===== src/rtl/apb_master_pkg.sv =====
// Shared types and constants for the APB master that talks to the timer peripheral.
// The FSM state encoding and the timer register map used by drivers and benches.
package apb_master_pkg;

   typedef enum logic [1:0] {
      IDLE,
      SETUP,
      ACCESS,
      RESP
   } state_t;

   // Timer register map (byte addresses within the 12-bit APB window)
   localparam logic [11:0] TCR   = 12'h000;
   localparam logic [11:0] TDR0  = 12'h004;
   localparam logic [11:0] TDR1  = 12'h008;
   localparam logic [11:0] TCMP0 = 12'h00C;
   localparam logic [11:0] TCMP1 = 12'h010;
   localparam logic [11:0] TIER  = 12'h014;
   localparam logic [11:0] TISR  = 12'h018;
   localparam logic [11:0] THCSR = 12'h01C;

endpackage


===== src/rtl/apb_master.sv =====
// APB3/APB4 initiator: one valid/ready command in, one APB transfer out, one response back.
// Define APB_MASTER_TIMEOUT_EN to abandon transfers after TIMEOUT_CYC wait states.
module apb_master
   import apb_master_pkg::*;
#(
   parameter int ADDR_W      = 12,
   parameter int DATA_W      = 32,
   parameter int TIMEOUT_CYC = 16
) (
   input  logic                sys_clk,
   input  logic                sys_rst_n,
   input  logic                cmd_valid,
   output logic                cmd_ready,
   input  logic                cmd_write,
   input  logic [ADDR_W-1:0]   cmd_addr,
   input  logic [DATA_W-1:0]   cmd_wdata,
   input  logic [DATA_W/8-1:0] cmd_strb,
   output logic                rsp_valid,
   input  logic                rsp_ready,
   output logic [DATA_W-1:0]   rsp_rdata,
   output logic                rsp_err,
   output logic                psel,
   output logic                penable,
   output logic                pwrite,
   output logic [ADDR_W-1:0]   paddr,
   output logic [DATA_W-1:0]   pwdata,
   output logic [DATA_W/8-1:0] pstrb,
   input  logic                pready,
   input  logic [DATA_W-1:0]   prdata,
   input  logic                pslverr
);

   state_t state;

`ifdef APB_MASTER_TIMEOUT_EN
   localparam int CNT_W = $clog2(TIMEOUT_CYC + 1);
   logic [CNT_W-1:0] wait_cnt;
`endif

   // All APB and handshake outputs are registered so nothing toggles combinationally toward the slave.
   always_ff @(posedge sys_clk or negedge sys_rst_n) begin
      if (!sys_rst_n) begin
         state     <= IDLE;
         cmd_ready <= 1'b1;
         psel      <= 1'b0;
         penable   <= 1'b0;
         pwrite    <= 1'b0;
         paddr     <= '0;
         pwdata    <= '0;
         pstrb     <= '0;
         rsp_valid <= 1'b0;
         rsp_rdata <= '0;
         rsp_err   <= 1'b0;
`ifdef APB_MASTER_TIMEOUT_EN
         wait_cnt  <= '0;
`endif
      end else begin
         case (state)
            IDLE: begin
               if (cmd_valid) begin
                  paddr     <= cmd_addr;
                  pwrite    <= cmd_write;
                  pwdata    <= cmd_wdata;
                  pstrb     <= cmd_write ? cmd_strb : '0;
                  psel      <= 1'b1;
                  cmd_ready <= 1'b0;
                  state     <= SETUP;
               end
            end
            SETUP: begin
               penable <= 1'b1;
               state   <= ACCESS;
`ifdef APB_MASTER_TIMEOUT_EN
               wait_cnt <= '0;
`endif
            end
            ACCESS: begin
               if (pready) begin
                  rsp_rdata <= pwrite ? '0 : prdata;
                  rsp_err   <= pslverr;
                  psel      <= 1'b0;
                  penable   <= 1'b0;
                  rsp_valid <= 1'b1;
                  state     <= RESP;
               end else begin
`ifdef APB_MASTER_TIMEOUT_EN
                  // The limit-th wait cycle ends the transfer; pready on that cycle still wins above.
                  if (wait_cnt == CNT_W'(TIMEOUT_CYC - 1)) begin
                     rsp_rdata <= '0;
                     rsp_err   <= 1'b1;
                     psel      <= 1'b0;
                     penable   <= 1'b0;
                     rsp_valid <= 1'b1;
                     state     <= RESP;
                  end else begin
                     wait_cnt <= wait_cnt + CNT_W'(1);
                  end
`endif
               end
            end
            RESP: begin
               if (rsp_ready) begin
                  rsp_valid <= 1'b0;
                  cmd_ready <= 1'b1;
                  state     <= IDLE;
               end
            end
            default: state <= IDLE;
         endcase
      end
   end

endmodule


===== config.mk =====
export PLATFORM = ihp-sg13g2
export DESIGN_NAME = apb_master
export DESIGN_NICKNAME = d
export VERILOG_FILES = /design/src/rtl/apb_master_pkg.sv /design/src/rtl/apb_master.sv
export SDC_FILE = /design/constraint.sdc
export NUM_CORES = 1
export LEC_CHECK = 0
export ABC_AREA = 1
export BUFFER_PORTS_ARGS = -buffer_cell sg13g2_buf_2
export CAP_MARGIN = 20
export CORE_MARGIN = 30
export CORE_UTILIZATION = 45
export DETAILED_ROUTE_END_ITERATION = 6
export GPL_TIMING_DRIVEN = 0
export HOLD_SLACK_MARGIN = 0.05
export MAX_ROUTING_LAYER = Metal4
export PLACE_DENSITY = 0.83
export SYNTH_ARGS = -nofsm -noshare
export SYNTH_HDL_FRONTEND = slang
export SYNTH_SLANG_ARGS = --single-unit

===== constraint.sdc =====
create_clock -name sys_clk -period 0.8 [get_ports sys_clk]
set_input_delay 0.04 -clock sys_clk [delete_from_list [all_inputs] [get_ports sys_clk]]
set_output_delay 0.04 -clock sys_clk [all_outputs]
set_load 0.01 [all_outputs]

* Word-level counts from Yosys, hierarchy flattened
Index checks and enable logic that the tools add are counted.
** Word-level totals
- Flip-flop bits (word level) :: 88
- Input port bits :: 87
- Output and inout bits :: 86
** Cells by class
- Equality and inequality tests :: 6
- Multiplexer cells :: 16
- Reduce and logical (&&, ||, !) cells :: 12
** Operators with widths (number)
- 32-bit 2-to-1 mux :: 1
- 3-bit AND reduction :: 4
- 1-bit case mux with 2 select lines :: 4
- 2-bit case mux with 4 select lines :: 1
- 2-bit nonzero test :: 4
- 1-bit 2-to-1 mux :: 6
- 2-bit 2-to-1 mux :: 3
- 2-bit != test (second input constant) :: 3
- 2-bit AND reduction :: 3
- 2-bit equality test (second input constant) :: 2
- 4-bit 2-to-1 mux :: 1
- 2-bit by 1-bit equality test with 1-bit output (second input constant) :: 1
- 2-bit logical NOT :: 1

* Longest topological paths before layout
Gate-level depths: netlist (run 1).
- Depth after elaboration :: 3
- Depth in mapped cells :: 7
- Gate-level depth less buffers :: 5

* Least setup slack after synthesis (run 1)
OpenSTA, ideal clock, no wires.
- Path kind :: reg-to-reg
- Start :: register state[0]
- End :: register pstrb[1]
- Arrival time :: 0.630 ns
- Setup slack :: 0.051 ns
- Cell stages (with the launch flop) :: 7
- Cells stage by stage :: dfrbpq_1 > nor2_2 > nand2_2 > buf_8 > buf_8 > nand2_1 > nand2_1
** On the way
- Cells in the longest elaborated chain, start to end :: 2
** Ends and longest elaborated chain
- from (decl) :: RTL line apb_master.sv:33 : state_t state;
- from (signal assigned) :: RTL line apb_master.sv:43 : state <= IDLE;
- from (signal assigned) :: RTL line apb_master.sv:67 : state <= SETUP;
- from (signal assigned) :: RTL line apb_master.sv:72 : state <= ACCESS;
- 2-bit logical NOT :: RTL line apb_master.sv:58 : case (state)
- 2-bit AND reduction (no source line)
- to (signal assigned) :: RTL line apb_master.sv:64 : pstrb <= cmd_write ? cmd_strb : '0;
- to (decl) :: RTL line apb_master.sv:27 : output logic [DATA_W/8-1:0] pstrb,
Every way passes these cells.
A chain may end at the register's enable or synchronous reset.

* Worst setup path in the final report (run 1)
- Start :: register state[0]
- End :: register paddr[3]
** On the way
- Cells in the longest elaborated chain, start to end :: 2
** Ends and longest elaborated chain
- 2-bit logical NOT :: RTL line apb_master.sv:58
- 2-bit AND reduction (no source line)
- to (signal assigned) :: RTL line apb_master.sv:61 : paddr <= cmd_addr;
- to (decl) :: RTL line apb_master.sv:25 : output logic [ADDR_W-1:0] paddr,
Every way passes these cells.

==> run summary, run 1 <==
Status - finished, violations left
Failing checks - max-fanout violations, negative setup slack
Metal3 wire len - 10,730 µm
Area delta synth->final - 72.42%
Metal2 WL - 14,250 µm
Top-count cell post-synth - nand2_1
Final GP Congestion - 0.7674
Tcrit/Tclk final - 120.0%
Final worst path period need - 0.9603 ns
Fillers - 531
R2r endpoint - paddr[3]$_DFFE_PN0P_
Drc violations - 0
Final antenna-violating net count - 0
Io pins - 173
DP Cell Count - 635
CTS Root Cell - buf_4
Via count - 4,352
Row cnt - 33
R2r setup slk - -0.16 ns
Gate Count Post-Synth - 423
Hold Crit Class - in -> async
DR pass1 iterations - 4
Core box area - 0.01575 mm²
Wire length on Metal4 - 1167 µm
Util after Layout - 79.17%
Crit path kind - reg -> reg
Largest family of logic cells by synthesized area - simple AND/OR/NAND/NOR gates
Max-fanout violation count - 1
Post-Syn Area - 0.007230 mm²
Die area - 0.03488 mm²
Synth top cells by count - nand2_1 (211), dfrbpq_1 (88), nand3_1 (49), nor2b_1 (32), buf_8 (18)
Clock Skews - 0.003034 ns
Vias in the first global route - 4,334
Multiplexer area fraction after synthesis - 0%
Die H - 186.8 µm
# clock sinks - 88
Initial antenna violation count - 0
FF+latch count, synth - 88
Final hold slack - 0.09491 ns
Setup WS post-layout - -0.1603 ns
Die Wd - 186.8 µm
Inserted Diodes - 0
Ys Warns - 1
Complex-gate fraction of the synthesized area - 0.1255%
Syn nets - 510
Worst-Skew Late Latency - 0.33 ns
Synth area leaders - dfrbpq_1 (60%), nand2_1 (21%), nand3_1 (6.1%), buf_8 (5.9%), nor2b_1 (4.0%)
Rel. slew slack - 90.07%
RSZ-0062 raised after global routing - true
Final hold violation count - 0
P_leak - 366.7 nW
Post-synthesis cell type count - 16
Max Freq - 1041 MHz
Global Route Usage Sum - 13.00%
TAP cells - 0
Largest net degree at the start of global routing - 17
Beginning of the critical path - state[0]$_DFFE_PN0P_
Vias per cell - 5.689
PD cells - 1647 mW/mm²
Clk slew on worst S/H paths - 0.03 ns
Critical Path Sink - paddr[3]$_DFFE_PN0P_
WP data arrival - 1.16 ns
CP startpoint kind - flip-flop
Setup TNS - -6.183 ns
Worst r2r path cells - 7
# port buffers - 172
Sequential-to-total area share from yosys stat - 59.62%
Worst VDD drop - 0.06052 V
Worst-margin pin slew - 0.2489 ns
Mean post-synth cell area - 17.09 µm²
Initial detailed-routing violation count - 398
TritonCTS clock tree - built
Xor and xnor area share after synthesis - 0%
Final #Nets - 846
R2R Path Start - state[0]$_DFFE_PN0P_
Number of buffers created by CTS - 17
Setup violators final - 83
First-pass GRT wire length - 34,960 µm
H-tree Lvls - 4
Clock Path Buffers - 2
Post-synth top area share - 59.62%
Ys flop type - dfrbpq_1
Layout cell share with drive strength beyond 1 - 47.06%
Drt total wl - 26,150 µm
Gr ovfl total - 0
Crit path required time - 1.00 ns
Max-slew violations - 0
Initial core utilization - 45.92%
Fin cells - 765
Post-synthesis simple-gate area fraction - 32.67%
Critical path capture point type - flip-flop
Detailed Place HPWL - 15,910 µm
Max-Cap Viols - 0
Synth area leader - dfrbpq_1
Routed len/inst - 34.18 µm
Crit-path max FO - 8
## what timing repair did
item,CTS,global route
setup endpoints to repair,85,86
setup buffers,16,6
hold endpoints to repair,86,0
hold buffers,85,0
gates resized for setup,130,74
pin swaps,49,20
## routing by layer
layer   track usage [%]  share of wire (%)
Metal5                -                  0
Metal4           0.2073                4.5
Metal3            13.81                 41
Metal2            24.77                 55
## report_power, final
group / internal, mW / switching [mW]
Sequential: 8.69 / 0.889
Clock: 1.54 / 1.16
Combinational: 4.53 / 3.71
## stage by stage
stage / setup WS [ns] / cell area, µm² / total power, mW
floorplan: 0.05061 / 7230 / 11.99
global placement: -0.5440 / 8791 / 14.31
detailed placement: -0.4823 / 9081 / 14.70
CTS: -0.05996 / 11940 / 19.40
global route: -0.2095 / 12470 / 21.34
finish: -0.1603 / 12470 / 20.53
## registers in the layout (all words and copies together) (netlist names)
name and flops:
cmd_ready 1, rsp_rdata 32, pwrite 1, psel 1, penable 1, pstrb 4, rsp_valid 1, rsp_err 1
pwdata 32, paddr 12, state 2
## worst min-delay path by stage
stage / from / end / slack (ns) / cells past startpoint
after detailed placement: pslverr / rsp_err$_DFFE_PN0P_ / 0.21 / 3
after global placement: pslverr / rsp_err$_DFFE_PN0P_ / 0.21 / 3
after global routing: sys_rst_n / state[1]$_DFFE_PN0P_ / 0.11 / 2
after floorplan: sys_rst_n / cmd_ready$_DFFE_PN1P_ / 0.14 / 0
final: sys_rst_n / state[0]$_DFFE_PN0P_ / 0.09 / 2
after CTS: sys_rst_n / state[0]$_DFFE_PN0P_ / 0.1 / 2
## logic make-up after synthesis
logic type             count (synthesis)
and+or+nand+nor                      301
DFF                                   88
buffers and inverters                 33
AOI/OAI and AO/OA                      1
## worst max-delay path, cell delays in order, from the launching register on
cell,delay (ns)
dfrbpq_2,0.20
nor2_2,0.12
buf_8,0.11
buf_16,0.08
buf_8,0.07
buf_16,0.07
nand3_1,0.10
nand2_1,0.08
## layout by cell type, fill, tap and decap left out
cell type,instances
nand2_2,106
buf_1,31
buf_8,31
nand3_1,49
dlygate4sd3_1,85
nand2b_1,5
nor2_2,1
buf_4,2
o21ai_1,1
nor3_2,1
dfrbpq_2,3
nor2b_1,31
buf_16,28
nand2_1,106
inv_2,1
nor2b_2,2
inv_1,12
dfrbpq_1,85
buf_2,185
## final cells by class
| cell class | count | area [µm²] | area share (%) |
|---|---|---|---|
| clock inverter | 8 | 43.55 | 0.3493 |
| inverter | 5 | 29.03 | 0.2329 |
| timing repair buffer | 318 | 4200 | 33.69 |
| sequential | 88 | 4316 | 34.62 |
| clock buffer | 17 | 391.9 | 3.144 |
| multi-input combinational | 302 | 2756 | 22.11 |
| buffer | 27 | 729.4 | 5.851 |
(Power assumes the default switching activity.)
==> inputs of run 2 (changes only) <==
- CELL_PAD_IN_SITES_DETAIL_PLACEMENT: not set -> 1
- CELL_PAD_IN_SITES_GLOBAL_PLACEMENT: not set -> 1
- CORE_UTILIZATION: 45 -> 34
- PLACE_DENSITY: 0.83 -> 0.82
==> run 2 against run 1 <==
Effect of this change: the flow still finishes with violations (max-fanout violations, negative setup slack); sequential share of layout area down 1.2 points; clock power up 66%; core utilization down 17 points; count of clock-buffer cells in the layout unchanged; critical path depth unchanged; setup slack better by 0.055 ns; non-clock buffer count down 2; hold slack better by 0.068 ns; die area up 21%; combinational power up 2.5%; sequential cell count unchanged; via count down 3.0%.
==> run summary, run 2 (synthesized netlist as in run 1, its figures left out) <==
Sequential power share - 42.6% (-4.1 points)
Die H - 205.8 µm (+10%)
Most used cell, CP - buf_16
P_leak - 576.3 nW (+57%)
Max Freq - 1105 MHz (+6.1%)
Sw Share - 27.28% (-0.81 points)
Critical path capture point type - flip-flop
Clk slew on worst S/H paths - 0.03 ns (about the same)
Max-fanout violation count - 1 (unchanged)
CTS Root Cell - buf_8
Drc violations - 0 (unchanged)
Clock Skews - 0.01330 ns (+0.01027 ns)
Final antenna-violating net count - 0 (unchanged)
Tcrit/Tclk final - 113.2% (-6.9 points)
Final worst path period need - 0.9053 ns (-0.05502 ns)
Global Route Usage Sum - 11.65% (-1.4 points)
DP Cell Count - 635 (unchanged)
Final GP Congestion - 0.7296 (-4.9%)
Metal3 Use GR - 12.75% (-1.1 points)
DR pass1 iterations - 4 (unchanged)
Clock power share - 19.9% (+6.7 points)
CP max stage delay - 0.20 ns (about the same)
Crit-path max FO - 8 (unchanged)
Row cnt - 38 (+15%)
Hold Crit Depth - 6
Largest net degree at the start of global routing - 17 (unchanged)
Initial detailed-routing violation count - 276 (-31%)
Setup violators final - 82 (-1.2%)
Setup WS post-layout - -0.1053 ns (+0.05502 ns)
Crit path kind - reg -> reg
Top Registers - pwdata: 32 flops, rsp_rdata: 32 flops, paddr: 12 flops
Status - finished, violations left
Fin cells - 763 (-0.26%)
PD cells - 1744 mW/mm² (+5.9%)
WP data arrival - 1.07 ns (-0.09 ns)
Hold Crit Class - in -> reg
Most frequent cells in the layout - buf_2 (182), nand2_2 (116), nand2_1 (96)
Cell breakdown of the critical path - nor2_2 -> buf_8 -> buf_16 -> buf_16 -> buf_16 -> nand3_1 -> nand2_1
TritonCTS clock tree - built
Gr ovfl total - 0 (unchanged)
Final #Nets - 844 (-0.24%)
Number of buffers created by CTS - 17 (unchanged)
Top Usage Layer GRT - Metal2
Drt total wl - 27,900 µm (+6.7%)
Final hold slack - 0.1630 ns (+0.06808 ns)
Crit path required time - 0.97 ns (-0.03 ns)
Psw - 6.147 mW (+6.6%)
Routed len/inst - 36.56 µm (+7.0%)
Rel. slew slack - 89.64% (-0.43 points)
R2r endpoint - pwdata[7]$_DFFE_PN0P_
# clock sinks - 88 (unchanged)
First-pass GRT wire length - 38,760 µm (+11%)
GR Util Metal4 - 0% (-0.21 points)
Initial core utilization - 34.61% (-11 points)
Clock Path Buffers - 2 (unchanged)
Detailed Place HPWL - 18,140 µm (+14%)
Max-Cap Viols - 0 (unchanged)
Internal power - 16.38 mW (+11%)
Core box area - 0.02089 mm² (+33%)
Worst r2r path cells - 7 (unchanged)
Max-slew violations - 0 (unchanged)
R2r setup slk - -0.11 ns (+0.06 ns)
Cell family with most CP delay - buffers and inverters
RSZ-0062 raised after global routing - true
Die area - 0.04237 mm² (+21%)
Worst-Skew Late Latency - 0.30 ns (-0.03 ns)
TAP cells - 0 (unchanged)
Worst-margin pin slew - 0.2598 ns (+0.01087 ns)
Metal2 GRT Util - 21.90% (-2.9 points)
Area delta synth->final - 78.64%
Hold EP - rsp_rdata[13]$_DFFE_PN0P_
Io pins - 173 (unchanged)
H-tree Lvls - 4 (unchanged)
Combinational share of power - 37.5% (-2.7 points)
Die Wd - 205.8 µm (+10%)
CP max-delay cell - dfrbpq_2
Most common cell after layout, fill and taps aside - buf_2
HP Start - pready
Final hold violation count - 0 (unchanged)
Vias in the first global route - 4,552 (+5.0%)
Failing checks - max-fanout violations, negative setup slack
CP Buf/Inv Count - 4 (unchanged)
Inserted Diodes - 0 (unchanged)
Layout cell share with drive strength beyond 1 - 48.36% (+1.3 points)
Via count - 4,223 (-3.0%)
# port buffers - 172 (unchanged)
R2R Path Start - state[0]$_DFFE_PN0P_
Worst VDD drop - 0.1211 V (+100%)
Initial antenna violation count - 0 (unchanged)
CP startpoint kind - flip-flop
Vias per cell - 5.535 (-2.7%)
[run 2: worst max-delay path by stage]
stage,depth (start not counted),from,slack [ns],endpoint
after floorplan,6,state[0]$_DFFE_PN0P_,0.05,pstrb[1]$_DFFE_PN0P_
after global placement,1,sys_rst_n,-0.61,rsp_rdata[24]$_DFFE_PN0P_
after detailed placement,7,state[0]$_DFFE_PN0P_,-0.58,paddr[8]$_DFFE_PN0P_
after CTS,7,state[0]$_DFFE_PN0P_,-0.09,pwdata[6]$_DFFE_PN0P_
after global routing,7,state[0]$_DFFE_PN0P_,-0.20,pwdata[7]$_DFFE_PN0P_
final,7,state[0]$_DFFE_PN0P_,-0.11,pwdata[7]$_DFFE_PN0P_
[run 2: metal layers]
layer | part of all wire [%] | wire length (µm) | up-vias
Metal1 | - | - | 2064
Metal2 | 57 | 15820 | 2089
Metal3 | 42 | 11600 | 70
Metal4 | 1.7 | 472 | 0
Metal5 | 0 | 0 | -
[run 2: metrics by stage]
| step | utilization (%) | setup WS [ns] | power, mW | cell area (µm²) | setup TNS (ns) |
|---|---|---|---|---|---|
| detailed placement | 43.47 | -0.5774 | 14.90 | 9081 | -44.98 |
| finish | 61.83 | -0.1053 | 22.53 | 12920 | -4.059 |
| global placement | 42.08 | -0.6092 | 14.44 | 8791 | -52.97 |
| CTS | 59.15 | -0.08717 | 21.53 | 12360 | -3.319 |
| global route | 61.83 | -0.2016 | 23.51 | 12920 | -10.87 |
| floorplan | - | 0.05061 | 11.99 | 7230 | 0 |
[run 2: power groups by stage]
stage                     Combinational, mW  Clock, mW  Sequential, mW
after floorplan                        2.32          0            9.67
after global routing                   9.07       4.72            9.72
after global placement                 5.10          0            9.35
final                                  8.45       4.48            9.60
after detailed placement               5.47          0            9.42
after CTS                              7.50       4.54            9.48
[run 2: worst min-delay path: stages]
cell	delay, ns
buf_2	0.06
nor2b_2	0.08
buf_8	0.08
buf_8	0.08
nand2_1	0.04
nand2_1	0.05
[run 2: final cells by class]
type | instances | area [µm²]
fillers | 1247 | 7974
flip-flops and latches | 88 | 4315
repair buffers | 316 | 4284
multi-input cells | 302 | 2789
clock buffers | 17 | 749.3
plain buffers | 27 | 707.6
clock inverters | 8 | 43.55
inverters | 5 | 29.03
[run 2: what timing repair did]
item,in CTS,in global routing
hold buffers,84,0
setup endpoints to repair,86,85
setup buffers,15,7
pin swaps,57,17
hold endpoints to repair,86,0
resized for setup,141,82
==> inputs of run 3 (changes only) <==
- CTS_BUF_LIST: not set -> sg13g2_buf_16
- SKIP_LAST_GASP: not set -> 1
- SLEW_MARGIN: not set -> 10
==> run 3 against run 2 <==
Effect of this change: largest power group unchanged; the flow still finishes with violations (max-fanout violations, negative setup slack); sequential share of layout area is 0.93 points higher; combinational power down 2%; die area did not move.
==> run summary, run 3 (synthesized netlist as in run 1, its figures left out) <==
Sequential power share - 42.7% (about the same)
Max Freq - 1077 MHz (-2.5%)
Cell family with most CP delay - buffers and inverters
Most frequent cells in the layout - buf_2 (188), nand2_2 (108), nand2_1 (104)
Register Area - 0.004315 mm² (unchanged)
Largest net degree at the start of global routing - 17 (unchanged)
Design Power - 22.42 mW (-0.48%)
CP startpoint kind - flip-flop
First-pass GRT wire length - 37,430 µm (-3.4%)
Crit-path max FO - 8 (unchanged)
Initial antenna violation count - 0 (unchanged)
Vias per cell - 5.514 (-0.37%)
Setup violators final - 82 (unchanged)
Routed len/inst - 35.89 µm (-1.8%)
Vias in the first global route - 4,445 (-2.4%)
Max-Cap Viols - 0 (unchanged)
Worst VDD drop - 0.05931 V (-51%)
H-tree Lvls - 4 (unchanged)
Die area - 0.04237 mm² (unchanged)
Via count - 4,097 (-3.0%)
Fin area - 0.01257 mm² (-2.7%)
P_leak - 590.1 nW (+2.4%)
Clk slew on worst S/H paths - 0.03 ns (about the same)
DP Area - 0.009081 mm² (unchanged)
RSZ-0062 raised after global routing - true
Most common cell after layout, fill and taps aside - buf_2
Detailed Place HPWL - 18,140 µm (unchanged)
Critical path capture point type - flip-flop
Setup TNS - -4.496 ns (-0.4368 ns)
Cell breakdown of the critical path - nor2_2 -> buf_8 -> buf_16 -> buf_8 -> buf_16 -> nand3_1 -> nand2_1
Rel. slew slack - 89.87% (+0.23 points)
Final hold violation count - 0 (unchanged)
Final GP Congestion - 0.7296 (unchanged)
Worst-margin pin slew - 0.2541 ns (-0.005709 ns)
DR pass1 iterations - 4 (unchanged)
CTS Root Cell - buf_16
Io pins - 173 (unchanged)
Final worst path period need - 0.9281 ns (+0.02286 ns)
Worst-Skew Late Latency - 0.22 ns (-0.08 ns)
CP Buf/Inv Count - 4 (unchanged)
Final #Nets - 824 (-2.4%)
Die H - 205.8 µm (unchanged)
Layout cell share with drive strength beyond 1 - 49.26% (+0.90 points)
Area of the multi-input gates - 0.002760 mm² (-1.0%)
Row cnt - 38 (unchanged)
Tcrit/Tclk final - 116.0% (+2.9 points)
Fillers - 1,276 (+2.3%)
Number of buffers created by CTS - 17 (unchanged)
Initial detailed-routing violation count - 275 (-0.36%)
Hold Crit Class - in -> reg
Util after Layout - 60.16% (-1.7 points)
Area delta synth->final - 73.83%
Clock Skews - 0.01267 ns (-0.0006293 ns)
# clock sinks - 88 (unchanged)
Initial core utilization - 34.61% (unchanged)
Final hold slack - 0.06675 ns (-0.09624 ns)
Sw Share - 26.97% (-0.31 points)
TritonCTS clock tree - built
PD cells - 1784 mW/mm² (+2.3%)
Status - finished, violations left
# port buffers - 172 (unchanged)
Max-slew violations - 0 (unchanged)
Drt total wl - 26,670 µm (-4.4%)
Global Route Usage Sum - 11.19% (-0.46 points)
Setup WS post-layout - -0.1281 ns (-0.02286 ns)
WP data arrival - 1.02 ns (-0.05 ns)
Max-fanout violation count - 1 (unchanged)
Final antenna-violating net count - 0 (unchanged)
Crit path required time - 0.89 ns (-0.08 ns)
Drc violations - 0 (unchanged)
Internal power - 16.37 mW (about the same)
CP max stage delay - 0.20 ns (about the same)
Clock Path Buffers - 2 (unchanged)
Top Registers - pwdata: 32 flops, rsp_rdata: 32 flops, paddr: 12 flops
Die Wd - 205.8 µm (unchanged)
Gr ovfl total - 0 (unchanged)
CP max-delay cell - dfrbpq_2
Crit path kind - reg -> reg
Inserted Diodes - 0 (unchanged)
Clock power share - 20.4% (+0.5 points)
Failing checks - max-fanout violations, negative setup slack
Psw - 6.047 mW (-1.6%)
TAP cells - 0 (unchanged)
Core box area - 0.02089 mm² (unchanged)
Combinational share of power - 36.9% (-0.6 points)
==> run 3: per-layer routing <==
layer	track usage, %	wire, µm
Metal2	20.53	14790
Metal3	12.61	11480
Metal4	0.05196	399
Metal5	-	0
==> run 3: power by group through the flow <==
stage	combinational [mW]	sequential (mW)	clock [mW]
2_1_floorplan	2.32	9.67	0
3_5_place_dp	5.47	9.42	0
5_1_grt	8.93	9.70	4.79
3_3_place_gp	5.10	9.35	0
4_1_cts	7.42	9.49	4.61
6_report	8.28	9.57	4.56
==> run 3: area by class of cell <==
class | count | area share [%]
sequential | 88 | 34.33
timing repair buffer | 296 | 31.02
multi-input combinational | 302 | 21.96
inverter | 5 | 0.2310
buffer | 27 | 5.977
clock inverter | 8 | 0.3465
clock buffer | 17 | 6.135
==> run 3: path summary, 6_finish.rpt <==
path	from	end	slack (ns)	depth (start not counted)
worst max-delay path	state[1]$_DFFE_PN0P_	pwdata[26]$_DFFE_PN0P_	-0.13	7
worst min-delay path	prdata[30]	rsp_rdata[30]$_DFFE_PN0P_	0.07	4
worst max register to register	state[1]$_DFFE_PN0P_	pwdata[26]$_DFFE_PN0P_	-0.13	7
worst min register to register	pwdata[13]$_DFFE_PN0P_	pwdata[13]$_DFFE_PN0P_	0.28	2
max in group asynchronous	sys_rst_n	paddr[2]$_DFFE_PN0P_	0.10	4
min in group asynchronous	sys_rst_n	rsp_rdata[5]$_DFFE_PN0P_	0.34	3
==> run 3: per-stage QoR <==
| step | setup slack [ns] | std cells |
|---|---|---|
| 2_1_floorplan | 0.05061 | 423 |
| 3_3_place_gp | -0.6092 | 595 |
| 3_5_place_dp | -0.5774 | 635 |
| 4_1_cts | -0.08620 | 732 |
| 5_1_grt | -0.2121 | 743 |
| 6_report | -0.1281 | 743 |
==> run 3: tightest hold or removal path: cells and delay by family <==
family,cells,cell delay [ns]
buffers and inverters,1,0.06
and+or+nand+nor,3,0.15
==> run 3: timing repair <==
action,4_1_cts,5_1_grt
gates resized for setup,141,83
setup buffers,15,9
setup endpoints to repair,94,93
endpoints found under the hold margin,59,5
hold buffers,58,5
pin swaps,58,19
